[config.mk]
export PLATFORM = asap7
export DESIGN_NAME = capture_ctrl_flat
export DESIGN_NICKNAME = d
export VERILOG_FILES = /design/src/rtl/capture_ctrl_if.sv /design/src/rtl/capture_ctrl.sv /design/src/flat_wrapper.sv
export SDC_FILE = /design/constraint.sdc
export NUM_CORES = 1
export LEC_CHECK = 0
export BUFFER_PORTS_ARGS = -buffer_cell BUFx4_ASAP7_75t_R
export CAP_MARGIN = 20
export CORE_MARGIN = 1.5
export CORE_UTILIZATION = 30
export CORNER = TC
export DETAILED_ROUTE_END_ITERATION = 8
export SLEW_MARGIN = 20
export SYNTH_ARGS = -nofsm -noshare
export SYNTH_HDL_FRONTEND = slang
export SYNTH_SLANG_ARGS = --single-unit
[constraint.sdc]
# times in ps, capacitances in fF
create_clock -name clk -period 700 [get_ports clk]
set_input_delay 140 -clock clk [delete_from_list [all_inputs] [get_ports clk]]
set_output_delay 140 -clock clk [all_outputs]
set_load 5 [all_outputs]
[src/rtl/capture_ctrl_if.sv]
// Bundles the capture sequencer's control, trigger-handshake and sample-RAM write signals.
// Timeout signals exist only when CAPTURE_TIMEOUT_EN is defined.
interface capture_ctrl_if #(
   parameter int unsigned dsize = 32,
   parameter int unsigned aw    = 12
);
   logic             start;
   logic             stop;
   logic             sample_en;
   logic [dsize-1:0] dinput;
   logic [aw-1:0]    pretrig_count;
   logic [aw-1:0]    posttrig_count;
   logic             trig_triggered;
   logic             trig_armed;
   logic             trig_arm;
   logic             trig_abort;
   logic             trig_ignore;
   logic             mem_we;
   logic [aw-1:0]    mem_addr;
   logic [dsize-1:0] mem_data;
   logic [aw-1:0]    trig_addr;
   logic [aw-1:0]    end_addr;
   logic             busy;
   logic             done;
`ifdef CAPTURE_TIMEOUT_EN
   logic [31:0]      timeout_limit;
   logic             timed_out;
`endif

   modport slave (
      input  start, stop, sample_en, dinput, pretrig_count, posttrig_count,
             trig_triggered, trig_armed,
      output trig_arm, trig_abort, trig_ignore, mem_we, mem_addr, mem_data,
             trig_addr, end_addr, busy, done
`ifdef CAPTURE_TIMEOUT_EN
      , input timeout_limit, output timed_out
`endif
   );

   modport master (
      output start, stop, sample_en, dinput, pretrig_count, posttrig_count,
             trig_triggered, trig_armed,
      input  trig_arm, trig_abort, trig_ignore, mem_we, mem_addr, mem_data,
             trig_addr, end_addr, busy, done
`ifdef CAPTURE_TIMEOUT_EN
      , output timeout_limit, input timed_out
`endif
   );
endinterface

[src/rtl/capture_ctrl.sv]
// Logic-analyser acquisition sequencer: pre-trigger fill, arm, wait, post-trigger fill.
// Define CAPTURE_TIMEOUT_EN to add a sample-counted timeout while waiting for the trigger.
module capture_ctrl #(
   parameter int unsigned dsize = 32,
   parameter int unsigned aw    = 12
) (
   input logic           clk,
   input logic           reset,
   capture_ctrl_if.slave ctrl_io
);
   typedef enum logic [2:0] {
      StIdle, StPre, StArming, StWait, StPost, StDone, StAbort
   } state_e;

   state_e           state_q, state_d;
   logic [aw-1:0]    wr_ptr_q, wr_ptr_d, wr_ptr_nxt;
   logic [aw-1:0]    cnt_q, cnt_d, cnt_nxt;
   logic [aw-1:0]    trig_addr_q, trig_addr_d;
   logic [aw-1:0]    end_addr_q, end_addr_d;
   logic [aw-1:0]    mem_addr_q;
   logic [dsize-1:0] mem_data_q;
   logic             mem_we_q, trig_arm_q, trig_arm_d;
   logic             writing, wr_fire;

   assign writing    = state_q inside {StPre, StArming, StWait, StPost};
   assign wr_fire    = writing & ctrl_io.sample_en;
   assign wr_ptr_nxt = wr_fire ? wr_ptr_q + aw'(1) : wr_ptr_q;
   assign cnt_nxt    = cnt_q + aw'(1);

`ifdef CAPTURE_TIMEOUT_EN
   logic [31:0] to_cnt_q, to_cnt_d;
   logic        timed_out_q, timed_out_d, to_hit;

   assign to_hit = (ctrl_io.timeout_limit != 32'd0) && ctrl_io.sample_en &&
                   ((to_cnt_q + 32'd1) == ctrl_io.timeout_limit);
   assign ctrl_io.timed_out = timed_out_q;
`endif

   always_comb begin
      state_d     = state_q;
      wr_ptr_d    = wr_ptr_nxt;
      cnt_d       = cnt_q;
      trig_addr_d = trig_addr_q;
      end_addr_d  = end_addr_q;
      trig_arm_d  = 1'b0;
`ifdef CAPTURE_TIMEOUT_EN
      to_cnt_d    = to_cnt_q;
      timed_out_d = timed_out_q;
`endif
      unique case (state_q)
         StIdle, StDone: begin
            if (state_q == StDone && ctrl_io.stop) begin
               state_d = StIdle;
            end else if (ctrl_io.start) begin
               wr_ptr_d = '0;
               cnt_d    = '0;
`ifdef CAPTURE_TIMEOUT_EN
               timed_out_d = 1'b0;
`endif
               if (ctrl_io.pretrig_count == '0) begin
                  state_d    = StArming;
                  trig_arm_d = 1'b1;
               end else begin
                  state_d = StPre;
               end
            end
         end
         StPre: begin
            if (ctrl_io.stop) begin
               state_d = StIdle;
            end else if (ctrl_io.sample_en) begin
               cnt_d = cnt_nxt;
               if (cnt_nxt == ctrl_io.pretrig_count) begin
                  trig_arm_d = 1'b1;
                  cnt_d      = '0;
                  state_d    = StArming;
               end
            end
         end
         // A triggered flag left over from the last run is ignored until armed is seen.
         StArming: begin
            if (ctrl_io.stop) begin
               state_d = StAbort;
            end else if (ctrl_io.trig_armed) begin
               state_d = StWait;
`ifdef CAPTURE_TIMEOUT_EN
               to_cnt_d = '0;
`endif
            end
         end
         StWait: begin
`ifdef CAPTURE_TIMEOUT_EN
            if (ctrl_io.sample_en) to_cnt_d = to_cnt_q + 32'd1;
`endif
            if (ctrl_io.stop) begin
               state_d = StAbort;
            end else if (ctrl_io.trig_triggered) begin
               trig_addr_d = wr_ptr_nxt;
               if (ctrl_io.posttrig_count == '0) begin
                  end_addr_d = wr_ptr_nxt;
                  state_d    = StDone;
               end else begin
                  state_d = StPost;
               end
            end
`ifdef CAPTURE_TIMEOUT_EN
            else if (to_hit) begin
               state_d     = StAbort;
               timed_out_d = 1'b1;
            end
`endif
         end
         StPost: begin
            if (ctrl_io.stop) begin
               state_d = StIdle;
            end else if (ctrl_io.sample_en) begin
               cnt_d = cnt_nxt;
               if (cnt_nxt == ctrl_io.posttrig_count) begin
                  end_addr_d = wr_ptr_nxt;
                  state_d    = StDone;
               end
            end
         end
         StAbort: begin
            if (!ctrl_io.trig_armed) state_d = StIdle;
         end
         default: state_d = StIdle;
      endcase
   end

   always_ff @(posedge clk) begin
      if (reset) begin
         state_q     <= StIdle;
         wr_ptr_q    <= '0;
         cnt_q       <= '0;
         trig_addr_q <= '0;
         end_addr_q  <= '0;
         mem_addr_q  <= '0;
         mem_data_q  <= '0;
         mem_we_q    <= 1'b0;
         trig_arm_q  <= 1'b0;
`ifdef CAPTURE_TIMEOUT_EN
         to_cnt_q    <= '0;
         timed_out_q <= 1'b0;
`endif
      end else begin
         state_q     <= state_d;
         wr_ptr_q    <= wr_ptr_d;
         cnt_q       <= cnt_d;
         trig_addr_q <= trig_addr_d;
         end_addr_q  <= end_addr_d;
         mem_we_q    <= wr_fire;
         trig_arm_q  <= trig_arm_d;
         if (wr_fire) begin
            mem_addr_q <= wr_ptr_q;
            mem_data_q <= ctrl_io.dinput;
         end
`ifdef CAPTURE_TIMEOUT_EN
         to_cnt_q    <= to_cnt_d;
         timed_out_q <= timed_out_d;
`endif
      end
   end

   assign ctrl_io.trig_arm    = trig_arm_q;
   assign ctrl_io.trig_abort  = (state_q == StAbort);
   // The trigger only evaluates on sample cycles; it must see abort unmasked.
   assign ctrl_io.trig_ignore = (state_q inside {StArming, StWait}) ? ~ctrl_io.sample_en
                                                                   : (state_q != StAbort);
   assign ctrl_io.mem_we      = mem_we_q;
   assign ctrl_io.mem_addr    = mem_addr_q;
   assign ctrl_io.mem_data    = mem_data_q;
   assign ctrl_io.trig_addr   = trig_addr_q;
   assign ctrl_io.end_addr    = end_addr_q;
   assign ctrl_io.busy        = state_q inside {StPre, StArming, StWait, StPost, StAbort};
   assign ctrl_io.done        = (state_q == StDone);
endmodule

[src/flat_wrapper.sv]
// flat-port wrapper written by rule: the top's interface ports become plain ports
module capture_ctrl_flat 
#(
   parameter int unsigned dsize = 32,
   parameter int unsigned aw    = 12
)
  (clk, reset, ctrl_io_start, ctrl_io_stop, ctrl_io_sample_en, ctrl_io_dinput, ctrl_io_pretrig_count, ctrl_io_posttrig_count, ctrl_io_trig_triggered, ctrl_io_trig_armed, ctrl_io_trig_arm, ctrl_io_trig_abort, ctrl_io_trig_ignore, ctrl_io_mem_we, ctrl_io_mem_addr, ctrl_io_mem_data, ctrl_io_trig_addr, ctrl_io_end_addr, ctrl_io_busy, ctrl_io_done);
  capture_ctrl_if #(.dsize(dsize), .aw(aw)) ctrl_io_i ();
  input logic clk;
  input logic reset;
  input wire logic [$bits(ctrl_io_i.start)-1:0] ctrl_io_start;
  input wire logic [$bits(ctrl_io_i.stop)-1:0] ctrl_io_stop;
  input wire logic [$bits(ctrl_io_i.sample_en)-1:0] ctrl_io_sample_en;
  input wire logic [$bits(ctrl_io_i.dinput)-1:0] ctrl_io_dinput;
  input wire logic [$bits(ctrl_io_i.pretrig_count)-1:0] ctrl_io_pretrig_count;
  input wire logic [$bits(ctrl_io_i.posttrig_count)-1:0] ctrl_io_posttrig_count;
  input wire logic [$bits(ctrl_io_i.trig_triggered)-1:0] ctrl_io_trig_triggered;
  input wire logic [$bits(ctrl_io_i.trig_armed)-1:0] ctrl_io_trig_armed;
  output wire logic [$bits(ctrl_io_i.trig_arm)-1:0] ctrl_io_trig_arm;
  output wire logic [$bits(ctrl_io_i.trig_abort)-1:0] ctrl_io_trig_abort;
  output wire logic [$bits(ctrl_io_i.trig_ignore)-1:0] ctrl_io_trig_ignore;
  output wire logic [$bits(ctrl_io_i.mem_we)-1:0] ctrl_io_mem_we;
  output wire logic [$bits(ctrl_io_i.mem_addr)-1:0] ctrl_io_mem_addr;
  output wire logic [$bits(ctrl_io_i.mem_data)-1:0] ctrl_io_mem_data;
  output wire logic [$bits(ctrl_io_i.trig_addr)-1:0] ctrl_io_trig_addr;
  output wire logic [$bits(ctrl_io_i.end_addr)-1:0] ctrl_io_end_addr;
  output wire logic [$bits(ctrl_io_i.busy)-1:0] ctrl_io_busy;
  output wire logic [$bits(ctrl_io_i.done)-1:0] ctrl_io_done;
  assign ctrl_io_i.start = ctrl_io_start;
  assign ctrl_io_i.stop = ctrl_io_stop;
  assign ctrl_io_i.sample_en = ctrl_io_sample_en;
  assign ctrl_io_i.dinput = ctrl_io_dinput;
  assign ctrl_io_i.pretrig_count = ctrl_io_pretrig_count;
  assign ctrl_io_i.posttrig_count = ctrl_io_posttrig_count;
  assign ctrl_io_i.trig_triggered = ctrl_io_trig_triggered;
  assign ctrl_io_i.trig_armed = ctrl_io_trig_armed;
  assign ctrl_io_trig_arm = ctrl_io_i.trig_arm;
  assign ctrl_io_trig_abort = ctrl_io_i.trig_abort;
  assign ctrl_io_trig_ignore = ctrl_io_i.trig_ignore;
  assign ctrl_io_mem_we = ctrl_io_i.mem_we;
  assign ctrl_io_mem_addr = ctrl_io_i.mem_addr;
  assign ctrl_io_mem_data = ctrl_io_i.mem_data;
  assign ctrl_io_trig_addr = ctrl_io_i.trig_addr;
  assign ctrl_io_end_addr = ctrl_io_i.end_addr;
  assign ctrl_io_busy = ctrl_io_i.busy;
  assign ctrl_io_done = ctrl_io_i.done;
  capture_ctrl #(.dsize(dsize), .aw(aw)) u_core (.clk(clk), .reset(reset), .ctrl_io(ctrl_io_i));
endmodule
Word-level counts from Yosys, hierarchy flattened:

Cells that the tools add are included.

* $add $sub $neg: 2
* equality and inequality tests: 27
* muxes and demuxes: 43
* bitwise gates (word level): 3
* reduce and logical (&&, ||, !) cells: 14

Operators with widths (count)
* 2-to-1 mux 12 bit: 17
* 2-to-1 mux 3 bit: 13
* one-hot mux 12 bit (3 select lines): 1
* adder 12 x 1 -> 12 bit, second input constant: 2
* equality test 12 bit: 2
* logical NOT 12 bit: 2
* one-hot mux 12 bit (2 select lines): 1
* inequality test 2 bit, second input constant: 11
* inequality test 3 bit, second input constant: 7
* one-hot mux 3 bit (6 select lines): 1
* AND reduction 7 bit: 2
* equality test 3 bit, second input constant: 3
* 2-to-1 mux 1 bit: 8
* AND reduction 8 bit: 1
* equality test 3 x 2 -> 1 bit, second input constant: 2
* nonzero test 5 bit: 1
* nonzero test 2 bit: 2
* nonzero test 4 bit: 1
* equality test 3 x 1 -> 1 bit, second input constant: 1
* logical NOT 3 bit: 1
* inequality test 3 x 2 -> 1 bit, second input constant: 1
* AND reduction 3 bit: 1
* nonzero test 3 bit: 1
* 2-to-1 mux 2 bit: 1
* other kinds (5): 6

* flip-flop bits (word level): 97
* output and inout bits: 74

Depth between registers and ports, before layout:

Gate-level depths: netlist of run 1.

* depth in word-level cells: 8
* gate-level depth with buffers: 11
* mapped depth without buffers: 8

Worst setup path after synthesis of run 1:

Ideal clock, no wire load.

* path kind: input port to flip-flop
* start: input ctrl_io_posttrig_count[3]
* end: register u_core.end_addr_q[10] (netlist: u_core.ctrl_io.end_addr[10])
* setup time: 17.1 ps
* data arrival time: 389.2 ps
* required time: 682.9 ps
* slack: 293.7 ps
* cell stages on the path: 8
* path buffers: 1
* cells stage by stage: OR4x1 OR5x1 OR4x1 OR2x2 AOI21x1 BUFx2 AND4x1 AO21x2

* longest elaborated chain between the ends: 3
* elaborated cells between the ends (all ways): 5
* those cells by class: eq/ne (3); reduce/logical (2)

RTL lines
* start: declaration: line flat_wrapper.sv:16 `input wire logic [$bits(ctrl_io_i.posttrig_count)-1:0] ctrl_io_posttrig_count;`
* equality test 12 bit or logical NOT 12 bit (tied branches): line capture_ctrl.sv:118, capture_ctrl.sv:99
* inequality test 2 bit (no line)
* AND reduction 7 bit (no line) *
* end signal: assignment: line capture_ctrl.sv:151 `end_addr_q <= end_addr_d;`
* end: declaration: line capture_ctrl.sv:19 `logic [aw-1:0] end_addr_q, end_addr_d;`

Every way passes the cells marked *; elsewhere a longest branch is shown, timed or not.
A chain may end at the register's enable or synchronous reset.

Worst setup path in the final report of run 1:

* start: register u_core.cnt_q[0]
* end: register u_core.end_addr_q[5] (netlist: u_core.ctrl_io.end_addr[5])

* longest elaborated chain between the ends: 4

RTL lines
* start: declaration: line capture_ctrl.sv:17 `logic [aw-1:0] cnt_q, cnt_d, cnt_nxt;`
* start signal: assignment: line capture_ctrl.sv:149 `cnt_q <= cnt_d;`
* adder 12 x 1 -> 12 bit: line capture_ctrl.sv:28 `assign cnt_nxt = cnt_q + aw'(1);`
* equality test 12 bit: line capture_ctrl.sv:118 `if (cnt_nxt == ctrl_io.posttrig_count) begin`
* inequality test 2 bit (no line)
* AND reduction 7 bit (no line)

Every way passes these cells.

==> metrics.yaml, run 1 <==
final_layout:
  layout_common_cells: "BUFx4 (145), INVx1 (97), DFFHQNx1 (97)"
  final_util: 0.368
  nets: 803
  num-fill-cells: 1259
  drive_gt1_frac: 0.440
  n_antenna_cell: 0
  layout_commonest_cell: "BUFx4"
  area_growth_pct: 19.9
synth:
  ys_seq_elements: 97
  ys_seq_area_frac: 0.357
  synth.cell_area_um2: 79.1
  synth_comb_area_leader: "simple AND/OR/NAND/NOR gates"
  syn_nets: 697
  yosys.area_share.adder: 0
  synthSimpleGateAreaFrac: 0.254
  avgSynthCellArea_um2: 0.125
  netlist_instances: 634
  yosysWarnings: 1
  synth_compound_area_frac: 0.203
  ys_types: 42
  synth_xor_area_frac: 0.0750
route:
  wirelength_mm: 1.87
  drt_pre_antenna_iters: 4
  wl_per_cell_um: 2.17
  viasPerCell: 6.71
  vias: 5785
  drcViolationCount: 0
  drt_iter0_markers: 188
  antenna_left: 0
worst_setup_path:
  crit_required_ps: 755
  endpoint_kind: "flop"
  crit_arrival_ps: 557
  path_max_fanout: 18
  worst-setup-path-type: "flop to flop"
  start_kind: "flop"
global_route:
  grt_pass1_wl_mm: 2.85
  grt_max_degree: 39
  grtUsageTotal: 0.0603
  grt-ovfl-total: 0
  grt_pass1_vias: 5264
power_and_ir_drop:
  p_int_w: 0.000423
  p_clk_frac: 0.135
  p_leak_nw: 92.3
  powerDensity_mw_per_mm2: 7440
  ir_drop_uv: 3530
  p_comb_frac: 0.497
  p_total_w: 0.000706
  swShare: 0.400
  seqPwrFrac: 0.367
  switching_power_w: 0.000283
placement:
  place_ws_ps: 204
  gp_congestion: 0.527
  io_buffers: 136
  hpwlAfterDp_mm: 1.41
sta:
  worst_slack_ps: 197
  tightestPinTransition_ps: 211
  fin_skew_ps: 5.05
  fin_crit_ps: 503
  grt_setup_unrepaired: "no"
  slew_headroom: 0.341
  max_freq_ghz: 1.99
  maxSlewViolCount: 0
  hold_viol_final: 0
  setup_viol: 0
  period_share: 0.718
  holdWs_ps: 69.8
  tns_ps: 0
clocking:
  clockRootBuffer: "BUFx4"
  postCtsSetupBuffers: 0
  cts_resized: 0
  clkSlewWorstSetupHoldPaths_ps: 31
  htreeDepth: 3
  ctsHoldBuffers: 0
  cts_made_buffers: 9
  insertion_delay_ps: 68
  clock-sinks: 97
  clk_path_buf_depth: 2
  cts_tree: "done"
floorplan:
  core_area_um2: 258
  dieArea_um2: 370
  start_util: 0.307
  die_h_um: 19.2
  io_pins: 137
  rows: 59
  fp.dieW_um: 19.2
outcome:
  status: "complete, no violations"
hold_path:
  holdCritPathClass: "flop to flop"
flow_run:
  maxCapViolations: 0
-- cells by family (layout without fill, tap and decap cells) --
family,Yosys count,count (layout)
buffers and inverters,144,254
and+or+nand+nor,218,218
DFF,97,97
xor gates and xnor gates,37,37
AOI/OAI and AO/OA,138,138
-- registers in the layout (all words and copies together), names as in the netlist --
signal and cells:
u_core.cnt_q 12, u_core.ctrl_io.end_addr 12, u_core.ctrl_io.mem_addr 12, u_core.ctrl_io.mem_data 32, u_core.ctrl_io.mem_we 1, u_core.ctrl_io.trig_addr 12, u_core.ctrl_io.trig_arm 1, u_core.state_q 3
u_core.wr_ptr_q 12
-- power groups by stage --
stage	registers (W)	clock network [W]	logic, W
6_report	0.000259	0.0000956	0.000351
5_1_grt	0.000262	0.000103	0.000369
4_1_cts	0.000259	0.0000978	0.000355
3_5_place_dp	0.000268	0	0.000354
3_3_place_gp	0.000268	0	0.000353
2_1_floorplan	0.000255	0	0.000284
-- routing by layer --
layer  vias up  global-route usage  routed length [um]
M6           0                   0                   0
M2        3081               0.150                 828
M3         307               0.108                 808
M7           -                   0                   0
M5           0              0.0154                  55
M1        2343                   -                   -
M4          54              0.0238                 178
-- Yosys cell counts (all sizes together) --
library cell,number,area (um2)
AND5,3,0.350
XOR2,18,2.89
NAND2,46,4.02
BUF,46,4.48
INV,98,4.29
NAND3,1,0.160
AND3,7,0.612
OA31,2,0.437
OR2,16,1.46
AO32,1,0.117
AOI22,1,0.146
OR4,10,1.04
OR5,6,0.729
OA211,61,7.12
OAI22,5,0.729
OA33,1,0.146
AO21,35,3.22
AND4,16,1.68
NOR2,25,2.19
AND2,27,2.36
OR3,59,5.16
AO22,2,0.262
DFFHQN,97,28.3
NOR3,2,0.321
AO31,1,0.233
OA21,7,0.714
AOI211,3,0.525
OA22,1,0.146
AOI21,6,0.700
AOI221,2,0.408
OAI21,10,1.17
XNOR2,19,3.05
-- critical path: stages, from the launching register on --
cell	delay, ps
DFFHQNx1	92
OR4x1	87
NOR2x1	59
XNOR2x2	43
XNOR2x2	35
AO32x1	31
AO21x2	41
NAND2x1	60
AO21x2	34
-- final cells by class --
cell class	instances	area, um2	share of cell area
Multi-Input combinational cell	393	42.1	0.444
Sequential cell	97	28.3	0.298
Inverter	98	4.30	0.0453
Tap cell	118	3.44	0.0363
Clock inverter	4	0.816	0.00861
Timing Repair Buffer	141	14.7	0.155
Clock buffer	11	1.24	0.0131
-- per-stage QoR --
step           instance area [um2]  cells
2_1_floorplan                 79.1    634
3_3_place_gp                  92.2    845
3_5_place_dp                  92.8    847
4_1_cts                       94.9    862
5_1_grt                       94.9    862
6_report                      94.9    862
-- worst paths after layout --
check	to	depth (start not counted)	from	slack, ps
min reg2reg	u_core.ctrl_io.mem_addr[0]$_SDFFE_PP0P_	2	u_core.ctrl_io.mem_addr[0]$_SDFFE_PP0P_	70
max	u_core.ctrl_io.end_addr[5]$_SDFFE_PP0P_	8	u_core.cnt_q[0]$_SDFFE_PP0P_	197
max reg2reg	u_core.ctrl_io.end_addr[5]$_SDFFE_PP0P_	8	u_core.cnt_q[0]$_SDFFE_PP0P_	197
min	u_core.ctrl_io.mem_addr[0]$_SDFFE_PP0P_	2	u_core.ctrl_io.mem_addr[0]$_SDFFE_PP0P_	70
No activity file was read; power rests on OpenSTA's default activity.
==> run 2: changes to the inputs <==
- ABC_AREA: default -> 1
- clock period: 700 -> 520 ps (I/O delays scaled with it)
==> run 2 against run 1 <==
Against the previous run:
- combinational power rose by 26%
- core utilization rose by 0.35 points
- critical path depth grew 2
- worst setup slack worse by 130 ps
- synthesized cell count rose by 8.2%
- maximum frequency grew 10%
- first-iteration DRC count shrank 46%
- clock power rose by 33%
- sequential share of layout area fell by 1.3 points
- clock-buffer cell count is 1 higher
- highest routed layer unchanged
- final area is 4.7% higher
==> metrics.yaml, run 2 <==
outcome:
  status: "complete, no violations"
global_route:
  grt_max_degree: 90
  grt-ovfl-total: 0
  grtUsageTotal: 0.0572
  grt_pass1_vias: 5263
  grt_pass1_wl_mm: 2.82
worst_setup_path:
  worstSetupStartpoint: "u_core.cnt_q[0]$_SDFFE_PP0P_"
  r2r-start: "u_core.cnt_q[0]$_SDFFE_PP0P_"
  crit_required_ps: 578
  path_max_fanout: 12
  worst-setup-path-type: "flop to flop"
  endpoint_kind: "flop"
  start_kind: "flop"
  crit_arrival_ps: 515
final_layout:
  layout_common_cells: "BUFx4 (145), INVx1 (135), NAND2x1 (105)"
  area_growth_pct: 20.6
  nets: 867
  largest_reg_flops: 32
  n_antenna_cell: 0
  drive_gt1_frac: 0.341
  layout_commonest_cell: "BUFx4"
synth:
  synth_most_common_cell: "INVx1"
  netlist_top_cells_count: "INVx1 (136), NAND2x1 (105), DFFHQNx1 (97)"
  syn_nets: 749
  yosysWarnings: 1
  ys_seq_elements: 97
  ys_types: 31
  ys_seq_area_frac: 0.344
  async_flop_share: 0
  yosys_most_used_dff: "DFFHQNx1"
  yosysTopAreaCellShare: 0.344
  synth.cell_area_um2: 82.3
  synth_area_leaders: "DFFHQNx1 (34%), NAND2x1 (11%), INVx1 (7.2%)"
  avgSynthCellArea_um2: 0.120
  netlist_instances: 686
  synth_largest_area_cell: "DFFHQNx1"
floorplan:
  io_pins: 137
  core_area_um2: 268
  die_h_um: 19.6
  fp.dieW_um: 19.6
  dieArea_um2: 383
  start_util: 0.308
  rows: 60
clocking:
  cts_tree: "done"
  clockRootBuffer: "BUFx4"
  clkSlewWorstSetupHoldPaths_ps: 29
  htreeDepth: 3
  cts_made_buffers: 9
  postCtsSetupBuffers: 0
  insertion_delay_ps: 68
  clock-sinks: 97
  clk_path_buf_depth: 2
  cts_resized: 0
  ctsHoldBuffers: 0
route:
  wl_m3_um: 762
  viasPerCell: 6.09
  drcViolationCount: 0
  drt_iter0_markers: 101
  drt_pre_antenna_iters: 3
  vias: 5655
  m4_length_um: 156
  wl_per_cell_um: 1.94
  wirelength_mm: 1.81
  antenna_left: 0
  wl_m2_um: 828
sta:
  maxSlewViolCount: 0
  hold_viol_final: 0
  grt_setup_unrepaired: "no"
  fin_crit_ps: 457
  slew_headroom: 0.503
  tightestPinTransition_ps: 159
  setup_viol: 0
  fin_skew_ps: 5.67
  max_freq_ghz: 2.19
  tns_ps: 0
  period_share: 0.879
power_and_ir_drop:
  p_leak_nw: 92.1
  p_total_w: 0.000905
  powerDensity_mw_per_mm2: 9110
  ir_drop_uv: 4120
flow_run:
  maxCapViolations: 0
hold_path:
  holdCritPathClass: "flop to flop"
  hold_start: "u_core.ctrl_io.end_addr[1]$_SDFFE_PP0P_"
placement:
  gp_congestion: 0.521
  io_buffers: 136
  hpwlAfterDp_mm: 1.44
run 2: cell count changes after synthesis, sizes merged, moves of 16 or more:
cell and delta:
INV +39, OA211 -19, NOR2 +42, NAND3 +18
AND4 -16, AOI21 +30, AND2 -20, OR3 -53
NAND2 +62, OA21 +22
run 2: kinds of logic after synthesis:
kind of cell	after synthesis	share of synthesized area
buffers and inverters	170	0.106
AND/OR/NAND/NOR	234	0.282
flip-flops	97	0.344
XOR/XNOR	30	0.0588
AO/OA/AOI/OAI	155	0.209
run 2: worst max-delay path, cell delays in order, from the launching register on:
cell and delay [ps]:
DFFHQNx1 85, NOR2x2 42, NAND2x2 38, NOR2x2 37, XOR2x2 51, XOR2x1 25
NOR2x1 18, NAND3x2 25, NOR2x2 16, AOI21x1 62, OA21x2 43
run 2: path summary, 6_finish.rpt:
path / cells after the start / to / slack (ps)
worst max-delay path: 10 / u_core.cnt_q[0]$_SDFFE_PP0P_ / 63
worst min-delay path: 3 / u_core.ctrl_io.end_addr[1]$_SDFFE_PP0P_ / 66
worst max register to register: 10 / u_core.cnt_q[0]$_SDFFE_PP0P_ / 63
worst min register to register: 3 / u_core.ctrl_io.end_addr[1]$_SDFFE_PP0P_ / 66
run 2: metrics by stage:
stage                     utilization  hold slack, ps  worst slack [ps]  cell area [um2]  std cells
after floorplan                     -            75.9               126             82.3        686
after global placement          0.364            67.7              59.9             97.4        913
after detailed placement        0.364            67.9              55.5             97.4        913
after CTS                       0.371            62.8              58.9             99.3        929
after global routing            0.371            61.9              40.5             99.3        929
final                           0.371            66.5              63.2             99.3        929
run 2: cell type report:
cell class	instances	area, um2
fillers	1324	168
multi-input cells	419	45.3
flip-flops and latches	97	28.3
repair buffers	140	14.3
inverters	137	6.02
well taps	120	3.50
clock buffers	12	1.27
clock inverters	4	0.627
run 2: where the power goes:
group,internal (W),switching [W]
combinational,0.000190,0.000252
clock,0.0000469,0.0000803
sequential,0.000303,0.0000321
total,0.000540,0.000365
run 2: per-layer routing:
metal	GRT usage	vias up	share of wire
M1	-	2382	-
M2	0.146	2955	0.46
M3	0.0992	261	0.42
M4	0.0213	57	0.086
M5	0.0157	0	0.031
M6	0	0	0
M7	0	-	0
==> run 3: changes to the inputs <==
- CORE_UTILIZATION: 30 -> 40
==> run 3 against run 2 <==
Against the previous run:
- clock power about the same
- register-to-register slack lost 10 ps
- critical path type unchanged
- critical path depth rose by 1
- die area down 21%
- sequential power hardly changed
- via count is 3.9% higher
- final area decreased by 0.54%
- global-route usage up 1.7 points
- sequential share of layout area increased by 0.16 points
==> metrics.yaml, run 3 (synthesis gave the netlist of run 2 again) <==
global_route:
  m3_usage: 0.130
  grt_pass1_vias: 5450
  globalRoutem2Util: 0.192
  m4_usage: 0.0195
  top_usage_layer: "M2"
  grt_pass1_wl_mm: 2.88
  grt_max_degree: 90
  grt-ovfl-total: 0
  grtUsageTotal: 0.0738
sta:
  grt_setup_unrepaired: "no"
  hold_viol_final: 0
  setup_viol: 0
  tightestPinTransition_ps: 141
  tns_ps: 0
  period_share: 0.898
  maxSlewViolCount: 0
  holdWs_ps: 67.9
  slew_headroom: 0.558
  max_freq_ghz: 2.14
  fin_skew_ps: 5.76
  fin_crit_ps: 467
power_and_ir_drop:
  p_total_w: 0.000905
  powerDensity_mw_per_mm2: 9160
  p_leak_nw: 92.1
  ir_drop_uv: 4100
placement:
  placedCellCount: 897
  gp_congestion: 0.536
  hpwlAfterDp_mm: 1.46
  io_buffers: 136
clocking:
  insertion_delay_ps: 69
  postCtsSetupBuffers: 0
  clkSlewWorstSetupHoldPaths_ps: 31
  ctsHoldBuffers: 0
  clk_path_buf_depth: 2
  htreeDepth: 3
  cts_made_buffers: 9
  clockRootBuffer: "BUFx4"
  clock-sinks: 97
  cts_resized: 0
  cts_tree: "done"
final_layout:
  final_util: 0.492
  fin_cells: 912
  area_growth_pct: 20.0
  drive_gt1_frac: 0.340
  nets: 867
  layout_commonest_cell: "BUFx4"
  layout_common_cells: "BUFx4 (145), INVx1 (135), NAND2x1 (105)"
  largest_reg_flops: 32
  num-fill-cells: 1071
  n_antenna_cell: 0
worst_setup_path:
  worstSetupStartpoint: "u_core.cnt_q[0]$_SDFFE_PP0P_"
  crit_arrival_ps: 520
  crit_required_ps: 573
  start_kind: "flop"
  worst-setup-path-type: "flop to flop"
  endpoint_kind: "flop"
  path_max_fanout: 12
  r2r-start: "u_core.cnt_q[0]$_SDFFE_PP0P_"
route:
  drt_pre_antenna_iters: 4
  wirelength_mm: 1.84
  wl_per_cell_um: 2.02
  antenna_left: 0
  vias: 5874
  viasPerCell: 6.44
  drt_iter0_markers: 159
  drcViolationCount: 0
floorplan:
  fp.dieW_um: 17.3
  core_area_um2: 201
  io_pins: 137
  die_h_um: 17.3
  dieArea_um2: 301
  rows: 52
  start_util: 0.410
hold_path:
  hold_start: "u_core.ctrl_io.end_addr[8]$_SDFFE_PP0P_"
  holdCritPathClass: "flop to flop"
outcome:
  status: "complete, no violations"
flow_run:
  maxCapViolations: 0
run 3: cell types whose count changed in the layout (fill, tap and decap cells not counted):
cell / previous run / this run
BUFx4f: 3 / 1
INVx6: 0 / 1
CKINVDCx5p33: 0 / 1
CKINVDCx6p67: 1 / 0
INVx3: 1 / 0
INVx8: 0 / 1
run 3: report_power, final:
part           switching, W  leakage, nW  total (W)  internal, W
Clock             0.0000841         1.97   0.000126    0.0000421
Combinational      0.000253         68.7   0.000443     0.000190
Sequential        0.0000324         21.5   0.000336     0.000303
Total              0.000370         92.1   0.000905     0.000535
run 3: worst paths after layout:
| check | endpoint | slack, ps | cells after the start |
|---|---|---|---|
| hold reg to reg | u_core.ctrl_io.end_addr[8]$_SDFFE_PP0P_ | 68 | 3 |
| setup / recovery | u_core.cnt_q[10]$_SDFFE_PP0P_ | 53 | 11 |
| setup reg to reg | u_core.cnt_q[10]$_SDFFE_PP0P_ | 53 | 11 |
| hold / removal | u_core.ctrl_io.end_addr[8]$_SDFFE_PP0P_ | 68 | 3 |
run 3: metal layers:
layer  routed length [um]  share of wire
M2                    851           0.46
M3                    797           0.43
M4                    133          0.072
M5                     55          0.030
M6                      0              0
M7                      0              0
run 3: through the flow:
step                area, um2  setup slack, ps
detailed placement       97.0             50.7
CTS                      98.8             52.2
floorplan                82.3              126
global route             98.8             29.4
global placement         97.0             59.0
finish                   98.8             52.9
run 3: layout make-up:
| class | instances | area [um2] | share of cell area |
|---|---|---|---|
| Clock buffer | 10 | 1.04 | 0.0105 |
| Clock inverter | 5 | 0.787 | 0.00797 |
| Inverter | 137 | 6.02 | 0.0610 |
| Multi-Input combinational cell | 419 | 45.3 | 0.458 |
| Sequential cell | 97 | 28.3 | 0.286 |
| Tap cell | 104 | 3.03 | 0.0307 |
| Timing Repair Buffer | 140 | 14.3 | 0.145 |
run 3: worst max-delay path, stage by stage (launching register included):
cell	delay (ps)
DFFHQNx1	86
NOR2x2	43
NAND2x2	39
NOR2x2	38
XOR2x2	51
XOR2x1	26
NOR2x1	18
NAND3x2	25
NOR2x2	16
AOI21x1	64
NAND2x1	23
AOI21x1	16
